--- src/rtl/burst_sum_accumulator.sv ---
// burst_sum_accumulator
//   Folds a burst of BURST_LEN operands, received over a valid/ready stream,
//   into a running sum through an internal ripple_carry_adder (carryin = 0).
//   Tracks a sticky carry-out overflow flag and presents the final sum on a
//   held valid/ready output handshake.
//
//   Optional build macro: ACC_SATURATE_EN
//     defined   -> on any carry-out (or once overflow is set) the sum clamps
//                  to all ones.
//     undefined -> the sum wraps modulo 2^NUMBITS; overflow still records carry.
//
// Ports
//   clk          in   clock, rising edge
//   reset        in   asynchronous, active-low reset
//   start        in   begins a burst (honoured only in IDLE)
//   in_valid     in   operand valid
//   in_ready     out  operand accepted this cycle (ACCUM)
//   in_data      in   operand [NUMBITS]
//   out_valid    out  final sum available (DONE)
//   out_ready    in   consumer accepts the sum
//   out_sum      out  accumulated sum [NUMBITS]
//   out_overflow out  sticky carry-out flag
//   out_count    out  operands accepted in current/last burst [CNTW]
//   busy         out  state is not IDLE

module ripple_carry_adder #(
  parameter int NUMBITS = 32
) (
  input  logic [NUMBITS-1:0] a,
  input  logic [NUMBITS-1:0] b,
  input  logic               carryin,
  output logic [NUMBITS-1:0] sum,
  output logic               carryout
);

  logic [NUMBITS:0] carry;

  assign carry[0] = carryin;

  for (genvar i = 0; i < NUMBITS; i++) begin : g_fa
    assign sum[i]       = a[i] ^ b[i] ^ carry[i];
    assign carry[i + 1] = (a[i] & b[i]) | (carry[i] & (a[i] ^ b[i]));
  end

  assign carryout = carry[NUMBITS];

endmodule

module burst_sum_accumulator #(
  parameter  int NUMBITS   = 32,
  parameter  int BURST_LEN = 8,
  localparam int CNTW      = $clog2(BURST_LEN + 1)
) (
  input  logic               clk,
  input  logic               reset,
  input  logic               start,
  input  logic               in_valid,
  output logic               in_ready,
  input  logic [NUMBITS-1:0] in_data,
  output logic               out_valid,
  input  logic               out_ready,
  output logic [NUMBITS-1:0] out_sum,
  output logic               out_overflow,
  output logic [CNTW-1:0]    out_count,
  output logic               busy
);

  typedef enum logic [1:0] {
    IDLE  = 2'd0,
    ACCUM = 2'd1,
    DONE  = 2'd2
  } state_e;

  localparam logic [CNTW-1:0] LAST_BEAT = CNTW'(BURST_LEN - 1);

  state_e             state_q;
  logic               in_ready_q;
  logic               out_valid_q;
  logic               busy_q;

  logic [NUMBITS-1:0] acc_q, acc_d;
  logic [CNTW-1:0]    cnt_q, cnt_d;
  logic               ovf_q, ovf_d;

  logic [NUMBITS-1:0] add_sum;
  logic               add_co;
  logic               beat;

  ripple_carry_adder #(
    .NUMBITS (NUMBITS)
  ) u_adder (
    .a        (acc_q),
    .b        (in_data),
    .carryin  (1'b0),
    .sum      (add_sum),
    .carryout (add_co)
  );

  // in_ready_q is high exactly in ACCUM, so this is the accepted-operand strobe.
  assign beat = in_valid && in_ready_q;

  always_comb begin
    acc_d = acc_q;
    cnt_d = cnt_q;
    ovf_d = ovf_q;
    case (state_q)
      IDLE: begin
        if (start) begin
          acc_d = '0;
          cnt_d = '0;
          ovf_d = 1'b0;
        end
      end
      ACCUM: begin
        if (beat) begin
          ovf_d = ovf_q | add_co;
          cnt_d = cnt_q + CNTW'(1);
`ifdef ACC_SATURATE_EN
          // Once any add has overflowed the sum stays clamped for the burst.
          acc_d = (add_co || ovf_q) ? '1 : add_sum;
`else
          acc_d = add_sum;
`endif
        end
      end
      default: ;
    endcase
  end

  // State and handshake flags live in one register block; the flags are
  // registered alongside the state so outputs never see an input path.
  always_ff @(posedge clk or negedge reset) begin
    if (!reset) begin
      state_q     <= IDLE;
      in_ready_q  <= 1'b0;
      out_valid_q <= 1'b0;
      busy_q      <= 1'b0;
      acc_q       <= '0;
      cnt_q       <= '0;
      ovf_q       <= 1'b0;
    end else begin
      acc_q <= acc_d;
      cnt_q <= cnt_d;
      ovf_q <= ovf_d;
      case (state_q)
        IDLE: begin
          if (start) begin
            state_q     <= ACCUM;
            in_ready_q  <= 1'b1;
            out_valid_q <= 1'b0;
            busy_q      <= 1'b1;
          end
        end
        ACCUM: begin
          if (beat && (cnt_q == LAST_BEAT)) begin
            state_q     <= DONE;
            in_ready_q  <= 1'b0;
            out_valid_q <= 1'b1;
            busy_q      <= 1'b1;
          end
        end
        DONE: begin
          if (out_ready) begin
            state_q     <= IDLE;
            in_ready_q  <= 1'b0;
            out_valid_q <= 1'b0;
            busy_q      <= 1'b0;
          end
        end
        default: begin
          state_q     <= IDLE;
          in_ready_q  <= 1'b0;
          out_valid_q <= 1'b0;
          busy_q      <= 1'b0;
        end
      endcase
    end
  end

  assign in_ready     = in_ready_q;
  assign out_valid    = out_valid_q;
  assign busy         = busy_q;
  assign out_sum      = acc_q;
  assign out_overflow = ovf_q;
  assign out_count    = cnt_q;

endmodule

--- config.mk ---
export PLATFORM = asap7
export DESIGN_NAME = burst_sum_accumulator
export DESIGN_NICKNAME = d
export VERILOG_FILES = /design/src/rtl/burst_sum_accumulator.sv
export SDC_FILE = /design/constraint.sdc
export NUM_CORES = 1
export LEC_CHECK = 0
export BUFFER_PORTS_ARGS = -buffer_cell BUFx4_ASAP7_75t_R
export CAP_MARGIN = 20
export CORE_MARGIN = 2
export CORE_UTILIZATION = 42
export CORNER = BC
export CTS_CLUSTER_DIAMETER = 40
export DETAILED_ROUTE_END_ITERATION = 12
export MAX_ROUTING_LAYER = M5
export PLACE_DENSITY = 0.77
export SLEW_MARGIN = 20
export SYNTH_ARGS = -nofsm -noshare
export SYNTH_HDL_FRONTEND = slang
export SYNTH_SLANG_ARGS = --single-unit
--- constraint.sdc ---
# times in ps, capacitances in fF
create_clock -name clk -period 1910 [get_ports clk]
set_clock_uncertainty 15 [all_clocks]
set_input_delay 573 -clock clk [delete_from_list [all_inputs] [get_ports clk]]
set_output_delay 573 -clock clk [all_outputs]
set_load 1 [all_outputs]
; Word-level counts from Yosys, hierarchy flattened
; Cells that the tools add are included.
[word_totals]
regBits = 42
latch_bits = 0
mem_bits_rw = 0
romBits = 0
input_bits = 37
output_inout_bits = 40
word_cells = 199
n_memories = 0
[classes]
add_sub_neg = 1
n_mul = 0
n_div = 0
order_cmp = 0
eq_ne = 7
shift = 0
muxes = 20
bitwise_logic = 158
n_reduce_logical = 6
[op_table]
columns = op, n
row1 = 32-bit two-way mux, 2
row2 = 32-bit one-hot mux with 2 select lines, 1
row3 = 1-bit bitwise AND, 63
row4 = 1-bit bitwise XOR, 63
row5 = 1-bit OR, 32
row6 = 1-bit one-hot mux with 3 select lines, 3
row7 = 4-bit two-way mux, 2
row8 = 2-bit inequality test (second input constant), 4
row9 = 4-bit one-hot mux with 2 select lines, 1
row10 = 1-bit two-way mux, 6
row11 = 2-bit two-way mux, 3
row12 = 2-bit one-hot mux with 3 select lines, 1
row13 = 3-bit AND reduction, 2
row14 = 4-bit by 1-bit adder with 4-bit output (second input constant), 1
row15 = 4-bit by 3-bit equality test with 1-bit output (second input constant), 1
row16 = 2-bit by 1-bit equality test with 1-bit output (second input constant), 1
row17 = 2-bit equality test (second input constant), 1
row18 = 1-bit logical AND, 2
row19 = 2-bit zero test, 1
row20 = 1-bit one-hot mux with 2 select lines, 1
row21 = 2-bit nonzero test, 1

; Longest topological paths before layout
; Gate-level depths: netlist (run 1).
[depth]
word_depth = 66
ltp_mapped = 64
ltp_nobuf = 64

; Cells and area by module
; From an unflattened synthesis (run 1), not the netlist that was laid out.
[hier_totals]
cells_unflattened = 250
area_unflattened_um2 = 37.121
[by_module_without_submodules]
columns = mod, n_inst, cells_per_inst, area_each_um2, seq_area_each_um2
row1 = burst_sum_accumulator, 1, 154, 25.923, 15.163
row2 = ripple_carry_adder, 1, 96, 11.197, 0.000

; Least setup slack after synthesis (run 1)
; Ideal clock, no wire load.
[synth_timing]
kind = input-to-reg
startpoint = input port in_data[1]
endpoint = register acc_q[31], in the netlist out_sum[31]
setup_ps = 14.8
t_arrival_ps = 1481.0
required_ps = 1880.2
slack_ps = 399.2
path_stages = 63
path_buffers = 0
path_cell_list = INVx1 FAx1 INVx1 FAx1 INVx1 FAx1 INVx1 FAx1 INVx1 FAx1 INVx1 FAx1 INVx1 FAx1 INVx1 FAx1 INVx1 FAx1 (+27 left out) FAx1 INVx1 FAx1 INVx1 FAx1 INVx1 FAx1 INVx1 FAx1 INVx1 FAx1 INVx1 FAx1 INVx1 FAx1 XOR2x2 AND3x1 AO221x2
[synth_via]
elab_chain_cells = 64
elab_cells_between_ends = 65
classes_between = mux (2) / bitwise (63)
[synth_lines]
columns = element, line
row1 = "start, declared", 59  ; input logic [NUMBITS-1:0] in_data,
row2 = 1-bit bitwise XOR, 42  ; assign carry[i + 1] = (a[i] & b[i]) | (carry[i] & (a[i] ^ b[i]));
row3 = 1-bit bitwise AND, 42
row4 = 1-bit OR (*), 42
row5 = 1-bit bitwise AND (*), 42
row6 = 1-bit OR (*), 42
row7 = 1-bit bitwise AND (*), 42
row8 = 1-bit OR (*), 42
row9 = 1-bit bitwise AND (*), 42
row10 = (+48 left out), n/a
row11 = 1-bit OR (*), 42
row12 = 1-bit bitwise AND (*), 42
row13 = 1-bit OR (*), 42
row14 = 1-bit bitwise AND (*), 42
row15 = 1-bit OR (*), 42
row16 = 1-bit bitwise XOR (*), 41  ; assign sum[i] = a[i] ^ b[i] ^ carry[i];
row17 = 32-bit two-way mux (*), 115  ; if (beat) begin
row18 = 32-bit one-hot mux with 2 select lines (*), 106  ; case (state_q)
row19 = "end signal, assigned", 138  ; acc_q <= '0;
row20 = "end signal, assigned", 142  ; acc_q <= acc_d;
row21 = "end, declared", 81  ; logic [NUMBITS-1:0] acc_q, acc_d;
; Mark *: on every way between the ends. The rest lies on a longest branch, timed or not. The select of a mux whose other input is x is not followed.
; A chain may end at the register's enable or synchronous reset.

; Worst setup path in the final report (run 1)
; Same ends and word-level chain as after synthesis.

==> summary.md, run 1 <==
| Metric | Value |
|---|---|
| RR Startpoint | `out_sum[0]` |
| Xor/xnor cell area share of the yosys netlist | `0.00476` |
| Chip Width | `~13 um` |
| CP peak stage delay | `between 30 and 40 ps` |
| Synthesized area | `33.7 um2` |
| Worst reg2reg path depth | `between 60 and 70` |
| Final slew viol count | `0` |
| Fin crit share | `0.811` |
| CP Max Fanout | `2` |
| Max-cap violations | `0` |
| Nets@finish | `between 400 and 500` |
| Total global routing track utilization | `0.0737` |
| Main combinational cell family by area after synthesis | `adder cells` |
| Wirelength per Cell | `between 1.5 and 2 um` |
| Req. time, crit path | `1920 ps` |
| Synthesis warning total | `1` |
| N_diodes | `0` |
| Routed length on M4 | `approximately 110 um` |
| Initial DRC Count | `slightly below 80` |
| Post-CTS Setup Inserts | `0` |
| Share of layout cells above drive strength 1 | `0.262` |
| Row count | `32` |
| Setup WS post-layout | `between 300 and 400 ps` |
| CTS buffer count | `5` |
| DIE AREA | `approximately 170 um2` |
| Fin crit period | `around 1500 ps` |
| Hold-fix buffer count after cts | `0` |
| Pleak | `slightly above 0.02 uW` |
| ANT nets after route | `0` |
| I/O pin cnt | `77` |
| First-pass GRT wire length | `about 1200 um` |
| Worst VDD drop | `between 0.8 and 0.9 mV` |
| Avg Inst Size Synth | `between 0.1 and 0.15 um2` |
| Post-synthesis adder-cell area fraction | `0.186` |
| Drc violations | `0` |
| Routed vias/inst | `5.79` |
| Compound-Gate Fraction of Synth Area | `0.143` |
| Core outline area | `76.5 um2` |
| Layout area overhead | `33.0%` |
| Die H | `13.0 um` |
| Min-delay src | `busy` |
| Sequential area share after synthesis | `0.450` |
| Port buffer count | `76` |
| Crit Reg-Reg Endpoint | `out_sum[31]` |
| Dominant synthesized flop cell | `DFFASRHQNx1` |
| Worst EP arrival | `~1600 ps` |
| CTS clk-pin slew, worst paths | `~25 ps` |
| Startpoint Class | `input pin` |
| Routability Congestion | `between 0.6 and 0.7` |
| Unrepaired setup endpoints after global routing | `no` |
| TritonCTS clock tree | `built` |
| Routed wire length | `approximately 770 um` |
| Setup Viol. Count Final | `0` |
| Cell count after synthesis | `between 200 and 250` |
| Total power | `207 uW` |
| Synthesized-area fraction occupied by and/or/nand/nor cells | `0.0536` |
| Measured slew at the worst slew-check pin | `a little over 90 ps` |
| Initial Util | `0.441` |
| Clk buf depth | `2` |
| Crit path capture type | `register` |
| Hold Path Depth | `1` |
| Fin. Hold Viols | `0` |
| Cell variety after synth | `26` |
| Setup TNS | `0 ps` |
| Root buffer cell | `BUFx2` |
| Vias | `~2,500` |
| Status | `finished clean` |
| Worst-skew pair later-pin latency | `39 ps` |
| Maximum clock rate | `about 650 MHz` |
| H-tree lvl count | `2` |
| Post-synth ARST share | `1.00` |
| WHS | `between 20 and 30 ps` |
| Grt total ovfl | `0` |
| Worst Hold Class | `reg -> reg` |
| Largest net degree at the start of global routing | `41` |
| Hold EP | `busy` |
| Wl on M2 | `254 um` |
| Post-Place Worst Slack | `313 ps` |
| Cts repair resizes | `0` |
| M3 WL | `around 350 um` |
| Flop2flop setup slack | `between 800 and 900 ps` |
| TritonRoute pass-1 iters | `3` |
| Crit path kind | `in -> reg` |
| Slowest CP cell | `XOR2x2` |
| Vias in the first global route | `around 2,500` |
| PwrDens | `between 4000 and 5000 mW/mm2` |
| HPWL Detailed | `roughly 600 um` |
| Synth Register Bits | `40` |
| Num Clock Sinks | `40` |
| Max-Slew Margin vs Limit | `0.713` |
| Crit path from | `in_data[1]` |
-- stage by stage --
| step | instances | util | instance area [um2] |
|---|---|---|---|
| floorplan | 284 | - | 35.4 |
| global placement | 415 | 0.577 | 44.2 |
| CTS | 423 | 0.586 | 44.8 |
| finish | 423 | 0.586 | 44.8 |
| detailed placement | 415 | 0.577 | 44.2 |
| global route | 423 | 0.586 | 44.8 |
-- cell type report --
type	count	area [um2]
clock buffers	8	0.685
fillers	426	31.7
inverters	103	4.59
multi-input cells	92	13.0
flip-flops and latches	40	15.2
well taps	64	1.87
tie cells	40	1.75
repair buffers	76	7.76
-- worst max-delay path, delay by kind of cell --
| kind | cells | cell delay [ps] |
|---|---|---|
| AO/OA/AOI/OAI | 1 | 16 |
| buffers and inverters | 31 | 385 |
| XOR/XNOR | 1 | 35 |
| adder cells (fa/ha/maj) | 30 | 527 |
| AND/OR/NAND/NOR | 1 | 18 |
-- cells by family (layout without fill, tap and decap cells) --
| kind of cell | Yosys count | in the layout |
|---|---|---|
| buffers and inverters | 112 | 187 |
| AO/OA/AOI/OAI | 42 | 42 |
| flip-flops | 40 | 40 |
| adder cells (fa/ha/maj) | 31 | 31 |
| AND/OR/NAND/NOR | 18 | 18 |
| other | 1 | 40 |
| XOR/XNOR | 1 | 1 |
-- worst max path at each step --
stage / to / cells after the start / slack (ps)
finish: out_sum[31] / 64 / 360
global route: out_sum[31] / 64 / 301
CTS: out_sum[31] / 64 / 350
detailed placement: out_sum[31] / 64 / 313
global placement: out_sum[31] / 64 / 330
floorplan: out_sum[31] / 63 / 399
-- flip-flops by register name (all words and copies together), names as in the netlist --
register      cells
busy              1
in_ready          1
out_count         4
out_overflow      1
out_sum          32
out_valid         1
-- synthesized netlist by cell type (2+ instances only) --
library cell  instances  area, um2
DFFASRHQNx1          40       15.2
BUFx2                 6      0.437
FAx1                 30       6.12
BUFx6f                3      0.437
AND2x2                2      0.175
AO21x1                5      0.437
AND3x1                4      0.350
INVx1               101       4.42
NAND2x1               4      0.350
AO32x1               34       3.97
-- per-layer routing --
layer / vias up / share of wire / GRT usage
M5: 0 / 0.061 / 0.0212
M2: 1354 / 0.33 / 0.118
M7: - / 0 / -
M3: 179 / 0.46 / 0.104
M1: 874 / - / -
M4: 43 / 0.15 / 0.0366
M6: 0 / 0 / -
-- placed cells by master (no fill, tap or decap), drive strengths merged, types with 2 or more instances in the layout --
master	n
INV	103
BUF	84
DFFASRHQN	40
TIEHI	40
AO32	34
FA	30
AO21	5
AND3	5
NAND2	4
AND2	2
NOR2	2
-- report_power, final --
group,internal (uW),switching (uW),total [uW]
Sequential,54.0,16.9,70.9
Combinational,65.5,53.9,119
Clock,7.22,9.90,17.1
Note: power is estimated with default switching activity, not from simulation.
==> inputs of run 2 (changes only) <==
==> constraint.sdc (replaced) <==
# times in ps, capacitances in fF
create_clock -name clk -period 1440 [get_ports clk]
set_clock_uncertainty 15 [all_clocks]
set_input_delay 432 -clock clk [delete_from_list [all_inputs] [get_ports clk]]
set_output_delay 432 -clock clk [all_outputs]
set_load 1 [all_outputs]
==> run 2 against run 1 <==
Effect of this change:
- cell count fell by 0.24%
- clock power rose by 40%
- count of clock-buffer cells in the layout fell by 1
- non-clock buffer count did not move
- utilization rose by 0.38 points
- critical path depth did not move
- hold slack got worse by 0.070 ps
- via count rose by 2.0%
- global-route usage fell by 0.057 points
- first-iteration DRC count fell by 7.8%
- routed wire length fell by 4.2%
- sequential share of layout area fell by 0.22 points
==> summary.md, run 2 (same netlist as run 1, synthesis figures left out) <==
| Metric | Value |
|---|---|
| FF/Latch Area | `15.2 um2 (unchanged)` |
| Crit path kind | `in -> reg (unchanged)` |
| Min-delay src | `busy (unchanged)` |
| Cell mode on critical path | `FAx1` |
| RR Startpoint | `out_sum[0] (unchanged)` |
| Hold Path Depth | `1 (unchanged)` |
| DIE AREA | `168 um2 (unchanged)` |
| CTS buffer count | `5 (unchanged)` |
| First-pass GRT wire length | `1230 um (about the same)` |
| Layout area overhead | `33.9% (was 33.0%)` |
| Fin crit period | `between 1000 and 1500 ps` |
| Fin crit share | `0.959` |
| Slowest CP cell | `XOR2x2 (unchanged)` |
| Status | `finished clean (unchanged)` |
| Pleak | `0.0209 uW (was 0.0206 uW)` |
| Die H | `13.0 um (unchanged)` |
| Share of layout cells above drive strength 1 | `0.265 (was 0.262)` |
| Multi-input gate area | `13.1 um2 (was 13.0 um2)` |
| Startpoint Class | `input pin (unchanged)` |
| ANT nets after route | `0 (unchanged)` |
| Chip Width | `13.0 um (unchanged)` |
| Total power | `276 uW (was 207 uW)` |
| PwrDens | `6120 mW/mm2 (was 4630 mW/mm2)` |
| TritonRoute pass-1 iters | `3 (unchanged)` |
| N_diodes | `0 (unchanged)` |
| Measured slew at the worst slew-check pin | `87.2 ps (was 91.8 ps)` |
| Maximum clock rate | `724 MHz` |
| Crit path capture type | `register (unchanged)` |
| Vias in the first global route | `2,473 (was 2,498)` |
| Total global routing track utilization | `0.0732 (was 0.0737)` |
| Non-Filler Instances | `422 (was 423)` |
| Port buffer count | `76 (unchanged)` |
| Most common cell after layout, fill and taps aside | `INVx1 (unchanged)` |
| Wirelength per Cell | `1.74 um (was 1.81 um)` |
| Hold EP | `busy (unchanged)` |
| Initial Util | `0.441 (unchanged)` |
| Root buffer cell | `BUFx2 (unchanged)` |
| Fin. Hold Viols | `0 (unchanged)` |
| Vias | `2,499 (was 2,450)` |
| Worst VDD drop | `1.29 mV (was 0.894 mV)` |
| Setup TNS | `0 ps (unchanged)` |
| Grt total ovfl | `0 (unchanged)` |
| Setup Viol. Count Final | `0 (unchanged)` |
| TritonCTS clock tree | `built (unchanged)` |
| Flop2flop setup slack | `397 ps (was 852 ps)` |
| Worst reg2reg path depth | `64 (unchanged)` |
| Routed wire length | `734 um (was 766 um)` |
| Worst-skew pair later-pin latency | `38 ps (was 39 ps)` |
| Fillers | `405 (was 426)` |
| Final slew viol count | `0 (unchanged)` |
| Req. time, crit path | `1450 ps (was 1920 ps)` |
| Max-cap violations | `0 (unchanged)` |
| Max-Slew Margin vs Limit | `0.727 (was 0.713)` |
| CTS clk-pin slew, worst paths | `26 ps (was 25 ps)` |
| Crit Reg-Reg Endpoint | `out_sum[31] (unchanged)` |
| Max FFs per register | `32 (unchanged)` |
| Unrepaired setup endpoints after global routing | `yes (was no)` |
| CP Max Fanout | `3 (was 2)` |
| Initial DRC Count | `71 (was 77)` |
| Routed vias/inst | `5.92 (was 5.79)` |
| Row count | `32 (unchanged)` |
| CP peak stage delay | `33 ps (was 35 ps)` |
| Core outline area | `76.5 um2 (unchanged)` |
| Worst EP arrival | `1391 ps (was 1560 ps)` |
| Nets@finish | `425 (unchanged)` |
| WHS | `28.1 ps (was 28.2 ps)` |
| Placed insts | `415 (unchanged)` |
| Core Util, Final | `0.590 (was 0.586)` |
| Largest net degree at the start of global routing | `41 (unchanged)` |
| Drc violations | `0 (unchanged)` |
| I/O pin cnt | `77 (unchanged)` |
| Worst Hold Class | `reg -> reg (unchanged)` |
| HPWL Detailed | `569 um (was 601 um)` |
| Clk buf depth | `2 (unchanged)` |
| Most frequent cells in the layout | `INVx1, BUFx4, DFFASRHQNx1, TIEHIx1, AO32x1 (unchanged)` |
| Num Clock Sinks | `40 (unchanged)` |
| Routability Congestion | `0.589 (was 0.601)` |
| H-tree lvl count | `2 (unchanged)` |
==> run 2: changes by cell type in the layout (fill, tap and decap cells not counted), sizes merged <==
cell	before	now
BUF	84	83
==> run 2: report_power, final <==
part           switching [uW]  internal (uW)  total, uW
clock network            13.1           10.9       24.0
registers                22.4           71.6       94.0
logic                    71.2           87.2        158
==> run 2: metal layers <==
metal,vias up,global-route usage,wire length (um)
M6,0,-,0
M5,0,0.0195,42
M1,873,-,-
M2,1377,0.126,251
M7,-,-,0
M3,211,0.0984,324
M4,38,0.0340,116
==> run 2: metrics by stage <==
step                cell area [um2]  setup WS (ps)
finish                         45.1           59.6
global route                   45.1          -1.75
CTS                            44.9           37.1
detailed placement             44.2          -1.35
global placement               44.2           3.55
floorplan                      35.4           70.2
==> run 2: critical path, delay by kind of cell <==
kind            cells  cell delay, ps
buf+inv            30             368
fa+ha+maj          30             512
xor+xnor            1              33
simple gates        2              24
compound gates      1              16
==> run 2: worst max path at each step <==
| stage | start | to | slack, ps |
|---|---|---|---|
| final | in_data[0] | out_sum[31] | 60 |
| after global routing | in_data[0] | out_sum[31] | -2 |
| after CTS | in_data[0] | out_sum[31] | 37 |
| after detailed placement | in_data[0] | out_sum[31] | -1 |
| after global placement | in_data[0] | out_sum[31] | 4 |
| after floorplan | in_data[1] | out_sum[31] | 70 |
==> run 2: what timing repair did <==
action / CTS / global route
gates resized for setup: 0 / 7
setup endpoints to repair: 0 / 1
setup buffers: 0 / 0
hold buffers: 0 / 0
==> run 2: final cells by class <==
class / instances / area share
Clock buffer: 7 / 0.0158
Inverter: 103 / 0.102
Multi-Input combinational cell: 92 / 0.290
Sequential cell: 40 / 0.336
Tap cell: 64 / 0.0413
Tie cell: 40 / 0.0388
Timing Repair Buffer: 76 / 0.176
==> inputs of run 3 (changes only) <==
==> constraint.sdc (replaced) <==
# times in ps, capacitances in fF
create_clock -name clk -period 1580 [get_ports clk]
set_clock_uncertainty 15 [all_clocks]
set_input_delay 158 -clock clk [delete_from_list [all_inputs] [get_ports clk]]
set_output_delay 158 -clock clk [all_outputs]
set_load 1 [all_outputs]
==> run 3 against run 2 <==
Effect of this change:
- cell count increased by 0.24%
- largest power group unchanged
- global-route usage about the same
- highest routed layer unchanged
- register-to-register slack better by 130 ps
- worst setup slack better by 390 ps
- hold slack worse by 0.24 ps
- first-iteration DRC count is 24% higher
==> summary.md, run 3 (same netlist as run 1, synthesis figures left out) <==
| Metric | Value |
|---|---|
| Final instance area | `44.8 um2 (was 45.1 um2)` |
| Unrepaired setup endpoints after global routing | `no (was yes)` |
| Row count | `32 (unchanged)` |
| Post-CTS Setup Inserts | `0 (unchanged)` |
| CP Max Fanout | `3 (unchanged)` |
| Cts repair resizes | `0 (unchanged)` |
| Grt total ovfl | `0 (unchanged)` |
| Max FFs per register | `32 (unchanged)` |
| I/O pin cnt | `77 (unchanged)` |
| Wirelength per Cell | `1.77 um (was 1.74 um)` |
| Drc violations | `0 (unchanged)` |
| Initial DRC Count | `88 (was 71)` |
| DIE AREA | `168 um2 (unchanged)` |
| CTS clk-pin slew, worst paths | `25 ps (was 26 ps)` |
| Worst Hold Class | `reg -> reg (unchanged)` |
| Share of layout cells above drive strength 1 | `0.262 (was 0.265)` |
| Chip Width | `13.0 um (unchanged)` |
| Max-cap violations | `0 (unchanged)` |
| Total global routing track utilization | `0.0728 (was 0.0732)` |
| Fin crit share | `0.715` |
| CTS buffer count | `5 (unchanged)` |
| TritonRoute pass-1 iters | `3 (unchanged)` |
| Root buffer cell | `BUFx2 (unchanged)` |
| Clk buf depth | `2 (unchanged)` |
| Fin. Hold Viols | `0 (unchanged)` |
| Crit path kind | `in -> reg (unchanged)` |
| Status | `finished clean (unchanged)` |
| Non-Filler Instances | `423 (was 422)` |
| Routed vias/inst | `5.79 (was 5.92)` |
| HPWL Detailed | `580 um (was 569 um)` |
| Initial Util | `0.441 (unchanged)` |
| H-tree lvl count | `2 (unchanged)` |
| Worst-skew pair later-pin latency | `38 ps (about the same)` |
| Pleak | `0.0206 uW (was 0.0209 uW)` |
| Worst VDD drop | `1.23 mV (was 1.29 mV)` |
| Most frequent cells in the layout | `INVx1, BUFx4, DFFASRHQNx1, TIEHIx1, AO32x1 (unchanged)` |
| Cell mode on critical path | `FAx1 (unchanged)` |
| CP delay by family, top | `adder cells (unchanged)` |
| Req. time, crit path | `1590 ps (was 1450 ps)` |
| Slowest CP cell | `XOR2x2 (unchanged)` |
| ANT nets after route | `0 (unchanged)` |
| Setup Viol. Count Final | `0 (unchanged)` |
| First-pass GRT wire length | `1220 um (was 1230 um)` |
| Fillers | `394 (was 405)` |
| Nets@finish | `425 (unchanged)` |
| Die H | `13.0 um (unchanged)` |
| N_diodes | `0 (unchanged)` |
| CP bufs+invs | `30 (unchanged)` |
| Port buffer count | `76 (unchanged)` |
| Vias | `2,449 (was 2,499)` |
| Routability Congestion | `0.601 (was 0.589)` |
| Worst EP arrival | `1140 ps (was 1391 ps)` |
| PwrDens | `5590 mW/mm2 (was 6120 mW/mm2)` |
| Routed wire length | `747 um (was 734 um)` |
| Max-Slew Margin vs Limit | `0.724 (was 0.727)` |
| Startpoint Class | `input pin (unchanged)` |
| Vias in the first global route | `2,571 (was 2,473)` |
| WHS | `27.8 ps (was 28.1 ps)` |
| Num Clock Sinks | `40 (unchanged)` |
| Most common cell after layout, fill and taps aside | `INVx1 (unchanged)` |
| Setup TNS | `0 ps (unchanged)` |
| Core outline area | `76.5 um2 (unchanged)` |
| Placed insts | `415 (unchanged)` |
| Layout area overhead | `33.0% (was 33.9%)` |
| TritonCTS clock tree | `built (unchanged)` |
| CP peak stage delay | `35 ps (was 33 ps)` |
| Fin crit period | `roughly 1100 ps` |
| Largest net degree at the start of global routing | `41 (unchanged)` |
| Final slew viol count | `0 (unchanged)` |
| Maximum clock rate | `~880 MHz` |
| Hold-fix buffer count after cts | `0 (unchanged)` |
| Crit path capture type | `register (unchanged)` |
| Dpl cell area | `44.2 um2 (unchanged)` |
| Measured slew at the worst slew-check pin | `88.4 ps (was 87.2 ps)` |
## run 3: cell count changes in the layout (fill, tap and decap cells not counted)
cell / before / now
BUFx4: 74 / 76
NAND2x2: 1 / 0
BUFx8: 2 / 1
NAND2x1: 3 / 4
BUFx4f: 1 / 0
INVx3: 2 / 1
BUFx2: 5 / 7
INVx1: 100 / 101
BUFx12f: 1 / 0
## run 3: power breakdown
group | internal [uW] | total, uW | switching (uW) | leakage, uW
registers | 65.3 | 85.9 | 20.6 | 0.00461
logic | 79.2 | 144 | 65.2 | 0.0155
clock network | 8.72 | 20.6 | 11.9 | 0.000457
## run 3: cell type report
type | instances | area (um2) | share of cell area
clock buffer | 8 | 0.685 | 0.0153
multi-input combinational | 92 | 13.0 | 0.291
tie | 40 | 1.75 | 0.0390
timing repair buffer | 76 | 7.76 | 0.173
inverter | 103 | 4.59 | 0.102
sequential | 40 | 15.2 | 0.338
tap | 64 | 1.87 | 0.0416
## run 3: metal layers
metal | routed length (um) | GRT usage
M7 | 0 | -
M2 | 261 | 0.118
M6 | 0 | -
M3 | 333 | 0.105
M4 | 103 | 0.0305
M5 | 48 | 0.0222
## run 3: final timing paths
kind / start / to / slack (ps) / cells after the start
max in group asynchronous: reset / out_sum[26] / 1416 / 1
setup / recovery: in_data[0] / out_sum[31] / 450 / 64
hold / removal: busy / busy / 28 / 1
min in group asynchronous: reset / out_sum[15] / 113 / 1
hold reg to reg: busy / busy / 28 / 1
setup reg to reg: out_sum[0] / out_sum[31] / 523 / 64
## run 3: per-stage QoR
step / utilization / power, uW / setup WS [ps]
after floorplan: - / 189 / 484
after global placement: 0.577 / 231 / 419
after detailed placement: 0.577 / 233 / 404
after CTS: 0.586 / 253 / 442
after global routing: 0.586 / 262 / 394
final: 0.586 / 251 / 450
